## config.mk

```make
export PLATFORM = asap7
export DESIGN_NAME = cache_core_adapter_flat
export DESIGN_NICKNAME = d
export VERILOG_FILES = /design/src/rtl/cache_pkg.sv /design/src/rtl/cache_core_adapter_if.sv /design/src/rtl/cache_be_merge.sv /design/src/rtl/cache_core_adapter.sv /design/src/flat_wrapper.sv
export SDC_FILE = /design/constraint.sdc
export NUM_CORES = 1
export LEC_CHECK = 0
export BUFFER_PORTS_ARGS = -buffer_cell BUFx2_ASAP7_75t_R
export CAP_MARGIN = 20
export CORE_MARGIN = 2.5
export CORE_UTILIZATION = 30
export CORNER = WC
export DETAILED_ROUTE_END_ITERATION = 10
export GPL_TIMING_DRIVEN = 0
export PLACE_DENSITY_LB_ADDON = 0.12
export SYNTH_ARGS = -nofsm -noshare
export SYNTH_HDL_FRONTEND = slang
export SYNTH_SLANG_ARGS = --single-unit
export TNS_END_PERCENT = 30
```

## constraint.sdc

```tcl
# times in ps, capacitances in fF
create_clock -name clk -period 1235 [get_ports clk]
set_input_delay 61.75 -clock clk [delete_from_list [all_inputs] [get_ports clk]]
set_output_delay 61.75 -clock clk [all_outputs]
set_load 5 [all_outputs]
```

## src/rtl/cache_pkg.sv

```systemverilog
// Shared definitions for the core-to-cache adapter: request encodings, FSM states, abort data.
// Latency: n/a (types and constants only).
// Backpressure: n/a.
package cache_pkg;

    localparam logic [1:0]  REQ_READ     = 2'b00;
    localparam logic [1:0]  REQ_WRITE    = 2'b01;
    localparam logic [1:0]  REQ_FLUSH    = 2'b10;

    // Load data returned to the core when a transaction is aborted by timeout
    localparam logic [31:0] DEADBEAT_DAT = 32'h0;

    typedef enum logic [2:0] {
        ST_IDLE     = 3'd0,
        ST_ISSUE    = 3'd1,
        ST_WAIT     = 3'd2,
        ST_MERGE    = 3'd3,
        ST_RESP     = 3'd4,
        ST_FL_ISSUE = 3'd5,
        ST_FL_WAIT  = 3'd6
    } state_t;

endpackage

```

## src/rtl/cache_core_adapter_if.sv

```systemverilog
// Single-word cache request bus: strobe-based request, one-cycle completion pulse with read data.
// Latency: set by the cache; req_done may arrive any cycle after req_do.
// Backpressure: none on the bus itself; the initiator keeps one request outstanding.
interface cache_core_adapter_if;
    logic [31:0] req_addr;
    logic [31:0] req_data;
    logic [1:0]  req_type;
    logic        req_do;
    logic [31:0] O_data;
    logic        req_done;

    modport master (
        output req_addr, req_data, req_type, req_do,
        input  O_data, req_done
    );

    modport slave (
        input  req_addr, req_data, req_type, req_do,
        output O_data, req_done
    );
endinterface

```

## src/rtl/cache_be_merge.sv

```systemverilog
// Byte-enable merge: each byte comes from new_i where be_i is set, otherwise from old_i.
// Latency: combinational.
// Backpressure: none.
module cache_be_merge (
    input  logic [31:0] old_i,
    input  logic [31:0] new_i,
    input  logic [3:0]  be_i,
    output logic [31:0] merged_o
);

    // Per-byte select between the stored word and the store data
    always_comb begin
        merged_o = old_i;
        for (int i = 0; i < 4; i++) begin
            if (be_i[i]) begin
                merged_o[i*8 +: 8] = new_i[i*8 +: 8];
            end
        end
    end

endmodule

```

## src/rtl/cache_core_adapter.sv

```systemverilog
// Core OBI-style data port to single-word cache requests; partial stores via read-modify-write; flush side request.
// Latency: load/full store = gnt + 1 + cache latency + 1; partial store adds a merge cycle and a second access.
// Backpressure: one transaction in flight; core_gnt only in IDLE with no flush requested or pending.
module cache_core_adapter
    import cache_pkg::*;
#(
    parameter int TIMEOUT = 255,
    parameter int CNT_W   = 8
) (
    input  logic                 clk,
    input  logic                 reset,
    input  logic                 core_req,
    output logic                 core_gnt,
    input  logic                 core_we,
    input  logic [3:0]           core_be,
    input  logic [31:0]          core_addr,
    input  logic [31:0]          core_wdata,
    output logic                 core_rvalid,
    output logic [31:0]          core_rdata,
    output logic                 core_err,
    input  logic                 flush_req,
    output logic                 flush_done,
    output logic                 err_sticky,
    cache_core_adapter_if.master cache
);

    state_t           state_q, state_d;
    logic [31:0]      req_addr_q, req_data_q, wdata_q, old_q, rdata_q;
    logic [1:0]       req_type_q;
    logic [3:0]       be_q;
    logic             we_q, phase_q, flush_pend_q, err_sticky_q;
    logic [CNT_W-1:0] cnt_q;
    logic [31:0]      merged_w;
    logic             grant_w, flush_want_w, partial_w, cnt_hit_w;
    logic             wait_tmo_w, fl_tmo_w, fl_end_w;

    // A requested flush takes priority over the core, so the grant is held off
    // in the same cycle rather than granting a request that would be dropped.
    assign flush_want_w = flush_pend_q || flush_req;
    assign grant_w      = !reset && (state_q == ST_IDLE) && core_req && !flush_want_w;
    assign partial_w    = (be_q != 4'hF);

    // The count equals the number of completed cycles without req_done, so the
    // abort fires in the TIMEOUT-th waiting cycle; a req_done in that cycle wins.
    assign cnt_hit_w  = (cnt_q == CNT_W'(TIMEOUT - 1));
    assign wait_tmo_w = (state_q == ST_WAIT)    && !cache.req_done && cnt_hit_w;
    assign fl_tmo_w   = (state_q == ST_FL_WAIT) && !cache.req_done && cnt_hit_w;
    assign fl_end_w   = (state_q == ST_FL_WAIT) && (cache.req_done || cnt_hit_w);

    // Next-state selection
    always_comb begin
        state_d = state_q;
        case (state_q)
            ST_IDLE: begin
                if (flush_want_w) begin
                    state_d = ST_FL_ISSUE;
                end else if (grant_w) begin
                    state_d = (core_be == 4'h0) ? ST_RESP : ST_ISSUE;
                end
            end
            ST_ISSUE:    state_d = ST_WAIT;
            ST_WAIT: begin
                if (cache.req_done) begin
                    state_d = (we_q && partial_w && !phase_q) ? ST_MERGE : ST_RESP;
                end else if (wait_tmo_w) begin
                    state_d = ST_IDLE;
                end
            end
            ST_MERGE:    state_d = ST_ISSUE;
            ST_RESP:     state_d = ST_IDLE;
            ST_FL_ISSUE: state_d = ST_FL_WAIT;
            ST_FL_WAIT:  state_d = fl_end_w ? ST_IDLE : ST_FL_WAIT;
            default:     state_d = ST_IDLE;
        endcase
    end

    // Control state, pending flush, sticky error and the wait counter
    always_ff @(posedge clk) begin
        if (reset) begin
            state_q      <= ST_IDLE;
            flush_pend_q <= 1'b0;
            err_sticky_q <= 1'b0;
            cnt_q        <= '0;
        end else begin
            state_q <= state_d;
            if (fl_end_w) begin
                flush_pend_q <= 1'b0;
            end else if (flush_req && (state_q != ST_IDLE)) begin
                flush_pend_q <= 1'b1;
            end
            if (wait_tmo_w || fl_tmo_w) begin
                err_sticky_q <= 1'b1;
            end
            if ((state_q == ST_WAIT) || (state_q == ST_FL_WAIT)) begin
                cnt_q <= cnt_q + CNT_W'(1);
            end else begin
                cnt_q <= '0;
            end
        end
    end

    // Transaction capture, cache request registers and returned data
    always_ff @(posedge clk) begin
        if (reset) begin
            req_addr_q <= '0;
            req_data_q <= '0;
            req_type_q <= REQ_READ;
            we_q       <= 1'b0;
            be_q       <= 4'h0;
            wdata_q    <= '0;
            phase_q    <= 1'b0;
            old_q      <= '0;
            rdata_q    <= '0;
        end else begin
            if (grant_w) begin
                we_q    <= core_we;
                be_q    <= core_be;
                wdata_q <= core_wdata;
                phase_q <= 1'b0;
                // A be=0000 access never reaches the cache, so the bus keeps its last request
                if (core_be != 4'h0) begin
                    req_addr_q <= {core_addr[31:2], 2'b00};
                    req_data_q <= core_wdata;
                    req_type_q <= (core_we && (core_be == 4'hF)) ? REQ_WRITE : REQ_READ;
                end
            end else if ((state_q == ST_IDLE) && flush_want_w) begin
                req_addr_q <= '0;
                req_data_q <= '0;
                req_type_q <= REQ_FLUSH;
            end

            if ((state_q == ST_WAIT) && cache.req_done) begin
                old_q <= cache.O_data;
                if (!we_q) begin
                    rdata_q <= cache.O_data;
                end
            end else if (wait_tmo_w && !we_q) begin
                rdata_q <= DEADBEAT_DAT;
            end

            // Second phase of a partial store writes the merged word back
            if (state_q == ST_MERGE) begin
                req_data_q <= merged_w;
                req_type_q <= REQ_WRITE;
                phase_q    <= 1'b1;
            end
        end
    end

    cache_be_merge u_merge (
        .old_i    (old_q),
        .new_i    (wdata_q),
        .be_i     (be_q),
        .merged_o (merged_w)
    );

    assign core_gnt    = grant_w;
    assign core_rvalid = !reset && ((state_q == ST_RESP) || wait_tmo_w);
    assign core_err    = !reset && wait_tmo_w;
    assign core_rdata  = reset ? '0 : (wait_tmo_w ? DEADBEAT_DAT : rdata_q);
    assign flush_done  = !reset && fl_end_w;
    assign err_sticky  = err_sticky_q;

    assign cache.req_do   = !reset && ((state_q == ST_ISSUE) || (state_q == ST_FL_ISSUE));
    assign cache.req_addr = req_addr_q;
    assign cache.req_data = req_data_q;
    assign cache.req_type = req_type_q;

endmodule

```

## src/flat_wrapper.sv

```systemverilog
// flat-port wrapper written by rule: the top's interface ports become plain ports
module cache_core_adapter_flat import cache_pkg::*;
#(
    parameter int TIMEOUT = 255,
    parameter int CNT_W   = 8
)
  (clk, reset, core_req, core_gnt, core_we, core_be, core_addr, core_wdata, core_rvalid, core_rdata, core_err, flush_req, flush_done, err_sticky, cache_req_addr, cache_req_data, cache_req_type, cache_req_do, cache_O_data, cache_req_done);
  cache_core_adapter_if cache_i ();
  input  logic clk;
  input  logic reset;
  input  logic core_req;
  output logic core_gnt;
  input  logic core_we;
  input  logic [3:0] core_be;
  input  logic [31:0] core_addr;
  input  logic [31:0] core_wdata;
  output logic core_rvalid;
  output logic [31:0] core_rdata;
  output logic core_err;
  input  logic flush_req;
  output logic flush_done;
  output logic err_sticky;
  output wire logic [$bits(cache_i.req_addr)-1:0] cache_req_addr;
  output wire logic [$bits(cache_i.req_data)-1:0] cache_req_data;
  output wire logic [$bits(cache_i.req_type)-1:0] cache_req_type;
  output wire logic [$bits(cache_i.req_do)-1:0] cache_req_do;
  input wire logic [$bits(cache_i.O_data)-1:0] cache_O_data;
  input wire logic [$bits(cache_i.req_done)-1:0] cache_req_done;
  assign cache_req_addr = cache_i.req_addr;
  assign cache_req_data = cache_i.req_data;
  assign cache_req_type = cache_i.req_type;
  assign cache_req_do = cache_i.req_do;
  assign cache_i.O_data = cache_O_data;
  assign cache_i.req_done = cache_req_done;
  cache_core_adapter #(.TIMEOUT(TIMEOUT), .CNT_W(CNT_W)) u_core (.clk(clk), .reset(reset), .core_req(core_req), .core_gnt(core_gnt), .core_we(core_we), .core_be(core_be), .core_addr(core_addr), .core_wdata(core_wdata), .core_rvalid(core_rvalid), .core_rdata(core_rdata), .core_err(core_err), .flush_req(flush_req), .flush_done(flush_done), .err_sticky(err_sticky), .cache(cache_i));
endmodule
```

==> metrics.txt, run 1 <==
first-pass iteration count of the detailed router=4; Crit path buffers/inverters=3; placed cell count=1357; pin count of the biggest net entering global routing=17; net count of the finished layout=1436; number of global-route vias before repair=9017; final wirelength=3740 µm; effective utilization at floorplan=30.6%; global placement routability congestion=0.549; placed wire-length estimate=2950 µm; number of placement rows=75; Clock Tree Root=BUFx4_ASAP7_75t_R; antenna cells=0; average vias per placed instance=6.45; peak supply drop=926 µV; vias=9627; basic-gate share of the synthesized area counting and, or, nand and nor cells=17.3%; portion of total power attributed to the clock network=24.4%; distinct cell type count of the synthesized netlist=31; internal power summed over all cells=0.324 mW; unrepaired setup endpoints after global routing=no; die boundary height=25.6 µm; Sw Pwr=0.166 mW; Port Buffers=204; routed len/inst=2.50 µm; combinational family with the most area after synthesis=compound AO/OA/AOI/OAI gates; postcts setup bufs=0; share of power burned in combinational logic=36.6%; period utilisation layout=53.3%; fraction of layout instances using a drive strength above 1=52.4%; maximum fanout along the worst path=10; Skew-Pair Late Insertion Delay=131 ps; actual transition at the worst max-transition pin=108 ps; Longest Clk Path Bufs=2; total DRC errors in the routed layout=0; cell count after synthesis=1002; element type at the critical path end=output port; fraction of power consumed by sequential logic=39.0%; post-synthesis register bit count=179; clock sinks=179; clock buffer count from CTS=17; wire length of the first global-routing pass=5420 µm; fraction of power spent switching nets=33.8%; post_cts resized=0; min-delay worst type=in2reg; prevailing post-synth register cell=DFFHQNx1_ASAP7_75t_R; clock transition at the registers of the reported paths=30 ps; minimum hold slack=13.3 ps; final setup vio count=0; highest attainable clock frequency=1.52 GHz; critical path data required time=1173 ps; FF-to-FF path depth=8; post-synthesis xor/xnor area fraction=0.253%; compound-cell area share of the yosys netlist=27.4%; power after layout=0.492 mW; Final Slew Violations=0; Relative slew margins=66.4%; Die Area=654 µm²; final worst clock skew=9.78 ps; max-cap violations=0; depth of the worst hold-timing path=4; reg-to-reg startpoint=u_core.state_q[2]; kind of cell adding the most delay to the critical path=simple AND/OR/NAND/NOR gates; kind of launch point of the worst setup path=register; fin cells=1493; number of DRC markers in iteration 0=166; shortest clock period the worst path allows after layout=658 ps; FF+latch area=52.2 µm²; post-route ant nets=0; final-report hold violation count=0; Worst Setup SP=u_core.cnt_q[1]; Tot GR Track Use=6.80%; final core utilization=38.4%; # fillers=2210; Area Overhead vs Synth=25.8%; Cell Area, Synth=127 µm²; H-tree Lvls=4; adder and majority gate portion of the synthesized area=0%; crit path kind=reg2out; total congestion overflow after global routing=0; mean instance size in the synthesized netlist=0.127 µm²; area of combinational cells with multiple inputs=57.2 µm²; fraction of the yosys area taken by sequential cells=41.1%; share of async-settable or async-resettable flops after synthesis=0%; highest cell delay on the worst timing path=103 ps; power density over the cells=3080 mW/mm²; WP data arrival=596 ps; CTS tree=done; placeable core region=416 µm²; cells traversed along the worst timing path=OR4x1 -> OR4x1 -> NOR2x1 -> AO21x1 -> BUFx3 -> BUFx4f -> NOR2x1 -> BUFx2; die width=25.6 µm; yosys synthesis warning count=1; Min-Delay Startpoint=reset; most frequent cells in the layout=BUFx2_ASAP7_75t_R, DFFHQNx1_ASAP7_75t_R, INVx1_ASAP7_75t_R; path length in cells of the critical path=8; leakage component of the power=2190 nW; outcome=finished clean; I/O pin total=210; worst-path cell with the longest stage delay=DFFHQNx1_ASAP7_75t_R; setup TNS after final layout=0 ps; most common cell after layout, fill and taps aside=BUFx2_ASAP7_75t_R
[what timing repair did]
| action | in CTS | in global routing |
|---|---|---|
| endpoints found under the hold margin | 100 | 0 |
| hold buffers | 104 | 0 |
| endpoints found under the setup margin | 0 | 0 |
[tightest hold or removal path, delay by kind of cell]
kind            cells  cell delay, ps
simple gates        1              21
buf+inv             1              29
compound gates      2              52
[flip-flops by register name, summed over array words and instances, names as in the netlist]
name                   cells
u_core.err_sticky          1
u_core.phase_q             1
u_core.we_q                1
u_core.cache.req_type      2
u_core.cnt_q               8
u_core.state_q             3
u_core.old_q              32
u_core.rdata_q            32
u_core.flush_pend_q        1
u_core.cache.req_addr     30
u_core.cache.req_data     32
u_core.wdata_q            32
u_core.be_q                4
[stage by stage]
stage                     setup slack (ps)  area, µm²
final                                  577        160
after global routing                   540        160
after CTS                              564        160
after detailed placement               710        146
after global placement                 710        146
after floorplan                        769        127
[per-layer routing]
layer / part of all wire [%] / global-route usage [%] / up-vias / wire length (µm)
M7: 0 / 0 / - / 0
M6: 0 / 0 / 0 / 0
M5: 5.6 / 2.73 / 0 / 210
M4: 9.3 / 2.99 / 137 / 347
M3: 42 / 12.1 / 435 / 1580
M2: 43 / 15.7 / 5118 / 1600
M1: - / - / 3937 / -
[power groups by stage]
stage / Sequential (mW) / Combinational [mW] / Clock, mW
floorplan: 0.195 / 0.139 / 0
global placement: 0.197 / 0.177 / 0
detailed placement: 0.197 / 0.178 / 0
CTS: 0.192 / 0.183 / 0.123
global route: 0.193 / 0.191 / 0.127
finish: 0.192 / 0.180 / 0.120
[synth_stat cells (3+ instances only)]
| library cell | count | share of area [%] |
|---|---|---|
| OR3x1_ASAP7_75t_R | 6 | 0.41 |
| INVx2_ASAP7_75t_R | 3 | 0.14 |
| AOI211x1_ASAP7_75t_R | 34 | 4.7 |
| AND3x1_ASAP7_75t_R | 16 | 1.1 |
| OR2x2_ASAP7_75t_R | 36 | 2.5 |
| OA21x2_ASAP7_75t_R | 41 | 3.3 |
| AO32x1_ASAP7_75t_R | 32 | 2.9 |
| AND2x2_ASAP7_75t_R | 69 | 4.8 |
| AO22x1_ASAP7_75t_R | 32 | 3.3 |
| NAND2x1_ASAP7_75t_R | 41 | 2.8 |
| NOR2x1_ASAP7_75t_R | 70 | 4.8 |
| INVx1_ASAP7_75t_R | 140 | 4.8 |
| OAI21x1_ASAP7_75t_R | 6 | 0.55 |
| AOI22x1_ASAP7_75t_R | 32 | 3.7 |
| BUFx3_ASAP7_75t_R | 9 | 0.62 |
| AO21x1_ASAP7_75t_R | 38 | 2.6 |
| DFFHQNx1_ASAP7_75t_R | 179 | 41 |
| OA211x2_ASAP7_75t_R | 65 | 6.0 |
| OR4x1_ASAP7_75t_R | 6 | 0.48 |
| BUFx2_ASAP7_75t_R | 129 | 7.4 |
| BUFx4f_ASAP7_75t_R | 6 | 0.55 |
[logic make-up after synthesis]
group                  after synthesis
buffers and inverters              289
flip-flops                         179
AND/OR/NAND/NOR                    248
XOR/XNOR                             2
other                                1
AO/OA/AOI/OAI                      283
[final timing paths]
check	end	slack, ps
worst max-delay path	core_rdata[30]	577
worst min-delay path	u_core.state_q[2]	13
worst max register to register	u_core.cache.req_addr[7]	747
worst min register to register	u_core.cache.req_data[25]	86
[layout make-up]
class / count / share of cell area [%]
Inverter: 143 / 3.94
Tap cell: 150 / 2.74
Sequential cell: 179 / 32.7
Clock buffer: 25 / 3.12
Timing Repair Buffer: 308 / 14.1
Multi-Input combinational cell: 533 / 35.8
Clock inverter: 7 / 0.539
Tie cell: 2 / 0.0548
Buffer: 146 / 7.08
(Power assumes the default switching activity.)
==> inputs of run 2 (changes only) <==
==> constraint.sdc (replaced) <==
# times in ps, capacitances in fF
create_clock -name clk -period 590 [get_ports clk]
set_input_delay 29.5 -clock clk [delete_from_list [all_inputs] [get_ports clk]]
set_output_delay 29.5 -clock clk [all_outputs]
set_load 5 [all_outputs]
==> metrics.txt, run 2 (synthesis gave the netlist of run 1 again) <==
# fillers=2282 (+3.3%); fraction of layout instances using a drive strength above 1=57.7% (+5.3 points); clock transition at the registers of the reported paths=29 ps (about the same); actual transition at the worst max-transition pin=95.8 ps (-11.7 ps); number of placement rows=75 (unchanged); fraction of power spent switching nets=33.6% (-0.19 points); power after layout=1.07 mW (+120%); Port Buffers=204 (unchanged); fraction of power consumed by sequential logic=37.3% (-1.7 points); element type at the critical path end=output port; FF-to-FF path depth=9 (+1); routed len/inst=2.33 µm (-7.1%); first-pass iteration count of the detailed router=4 (unchanged); most common cell after layout, fill and taps aside=BUFx2_ASAP7_75t_R; peak supply drop=1970 µV (+110%); post-route ant nets=0 (unchanged); final setup vio count=0 (unchanged); pin count of the biggest net entering global routing=17 (unchanged); Clock Tree Root=BUFx4_ASAP7_75t_R; number of global-route vias before repair=9725 (+7.9%); kind of launch point of the worst setup path=register; Final Slew Violations=0 (unchanged); depth of the worst hold-timing path=5 (+1); min-delay worst type=in2reg; M3 layer wire length in the routed design=1680 µm (+6.3%); outcome=finished clean; H-tree Lvls=4 (unchanged); antenna cells=0 (unchanged); net count of the finished layout=1604 (+12%); worst-path cell with the longest stage delay=DFFHQNx1_ASAP7_75t_R; Skew-Pair Late Insertion Delay=131 ps (about the same); register-to-register setup slack=76 ps (-671 ps); number of DRC markers in iteration 0=179 (+7.8%); placed cell count=1357 (unchanged); Relative slew margins=70.0% (+3.7 points); total DRC errors in the routed layout=0 (unchanged); cells traversed along the worst timing path=OR4x1 -> OR4x1 -> NOR2x1 -> AO21x1 -> BUFx6f -> BUFx12f -> NOR2x1 -> BUFx3; placed wire-length estimate=2950 µm (unchanged); final worst clock skew=9.38 ps (-0.406 ps); die boundary height=25.6 µm (unchanged); endpoint of the worst setup timing path=core_rdata[9]; final-report hold violation count=0 (unchanged); final core utilization=41.7% (+3.2 points); share of power burned in combinational logic=39.0% (+2.4 points); leakage component of the power=2440 nW (+11%); worst setup slack before clock tree synthesis=97.7 ps (-613 ps); placeable core region=416 µm² (unchanged); clock sinks=179 (unchanged); vias=10400 (+8.3%); max-cap violations=0 (unchanged); Worst Setup SP=u_core.cnt_q[1]; wire length of the first global-routing pass=5620 µm (+3.8%); maximum fanout along the worst path=10 (unchanged); critical path data required time=561 ps (-613 ps); fin cells=1661 (+11%); total congestion overflow after global routing=0 (unchanged); portion of total power attributed to the clock network=23.6% (-0.8 points); global placement routability congestion=0.549 (unchanged); Longest Clk Path Bufs=2 (unchanged); reg-to-reg startpoint=u_core.state_q[0]; effective utilization at floorplan=30.6% (unchanged); most frequent cells in the layout=BUFx2_ASAP7_75t_R, DFFHQNx1_ASAP7_75t_R, INVx1_ASAP7_75t_R; Tot GR Track Use=7.01% (+0.20 points); final wirelength=3870 µm (+3.4%); period utilisation layout=97.1%; Sw Pwr=0.359 mW (+120%); highest attainable clock frequency=1.74 GHz; M4 wire len=334 µm (-3.7%); power density over the cells=6170 mW/mm² (+100%); Die Area=654 µm² (unchanged); Final Worst Setup Slack=16.9 ps (-560 ps); I/O pin total=210 (unchanged); WP data arrival=544 ps (-52 ps); wire length the detailed router placed on M2=1660 µm (+3.7%); average vias per placed instance=6.28 (-2.7%); die width=25.6 µm (unchanged); Area Overhead vs Synth=36.3%; internal power summed over all cells=0.707 mW (+120%); crit path kind=reg2out; end of the worst register-to-register path=u_core.cache.req_data[27]; clock buffer count from CTS=17 (unchanged); CTS tree=done; setup TNS after final layout=0 ps (unchanged); unrepaired setup endpoints after global routing=yes; shortest clock period the worst path allows after layout=573 ps; highest cell delay on the worst timing path=87 ps (-16 ps)
-- run 2: changes by cell type in the layout (fill, tap and decap cells not counted), sizes merged --
| cell | change |
|---|---|
| BUF | +168 |
-- run 2: power by group through the flow --
| stage | combinational (mW) | sequential (mW) | clock, mW |
|---|---|---|---|
| 3_3_place_gp | 0.369 | 0.412 | 0 |
| 4_1_cts | 0.416 | 0.401 | 0.258 |
| 5_1_grt | 0.441 | 0.402 | 0.267 |
| 2_1_floorplan | 0.289 | 0.407 | 0 |
| 3_5_place_dp | 0.370 | 0.412 | 0 |
| 6_report | 0.417 | 0.399 | 0.252 |
-- run 2: worst max-delay path, delay by kind of cell, from the launching register on --
kind,cells,cell delay (ps)
and+or+nand+nor,4,176
buffers and inverters,3,105
DFF,1,87
AOI/OAI and AO/OA,1,36
-- run 2: per-layer routing --
metal,GRT usage [%],share of wire (%),vias up
M5,2.68,5.0,0
M3,12.8,43,478
M7,0,0,-
M2,16.2,43,5534
M6,0,0,0
M4,2.75,8.6,141
M1,-,-,4273
-- run 2: what timing repair did --
action,in CTS,in global routing
setup buffers,6,7
endpoints found under the hold margin,150,14
hold buffers,245,14
gates resized for setup,11,34
endpoints found under the setup margin,32,32
pin swaps,2,4
-- run 2: area by class of cell --
class / instances / area, µm² / share of cell area (%)
Clock buffer: 25 / 4.99 / 2.88
Timing Repair Buffer: 476 / 35.3 / 20.4
Tap cell: 150 / 4.37 / 2.53
Buffer: 146 / 11.8 / 6.83
Sequential cell: 179 / 52.2 / 30.2
Clock inverter: 7 / 0.860 / 0.497
Inverter: 143 / 6.30 / 3.64
Tie cell: 2 / 0.0875 / 0.0505
Multi-Input combinational cell: 533 / 57.2 / 33.0
-- run 2: worst min path at each step --
stage                  startpoint                 to  slack, ps
finish                      reset  u_core.state_q[2]          7
global route              core_we        u_core.we_q        0.4
CTS                 core_wdata[4]  u_core.wdata_q[4]        0.4
detailed placement     core_be[0]     u_core.be_q[0]         79
global placement       core_be[0]     u_core.be_q[0]         78
floorplan              core_be[0]     u_core.be_q[0]         47
-- run 2: metrics by stage --
stage | area [µm²] | hold WS [ps]
after global routing | 173 | 0.358
after CTS | 171 | 0.387
after floorplan | 127 | 46.6
after global placement | 146 | 77.6
final | 173 | 6.59
after detailed placement | 146 | 78.6
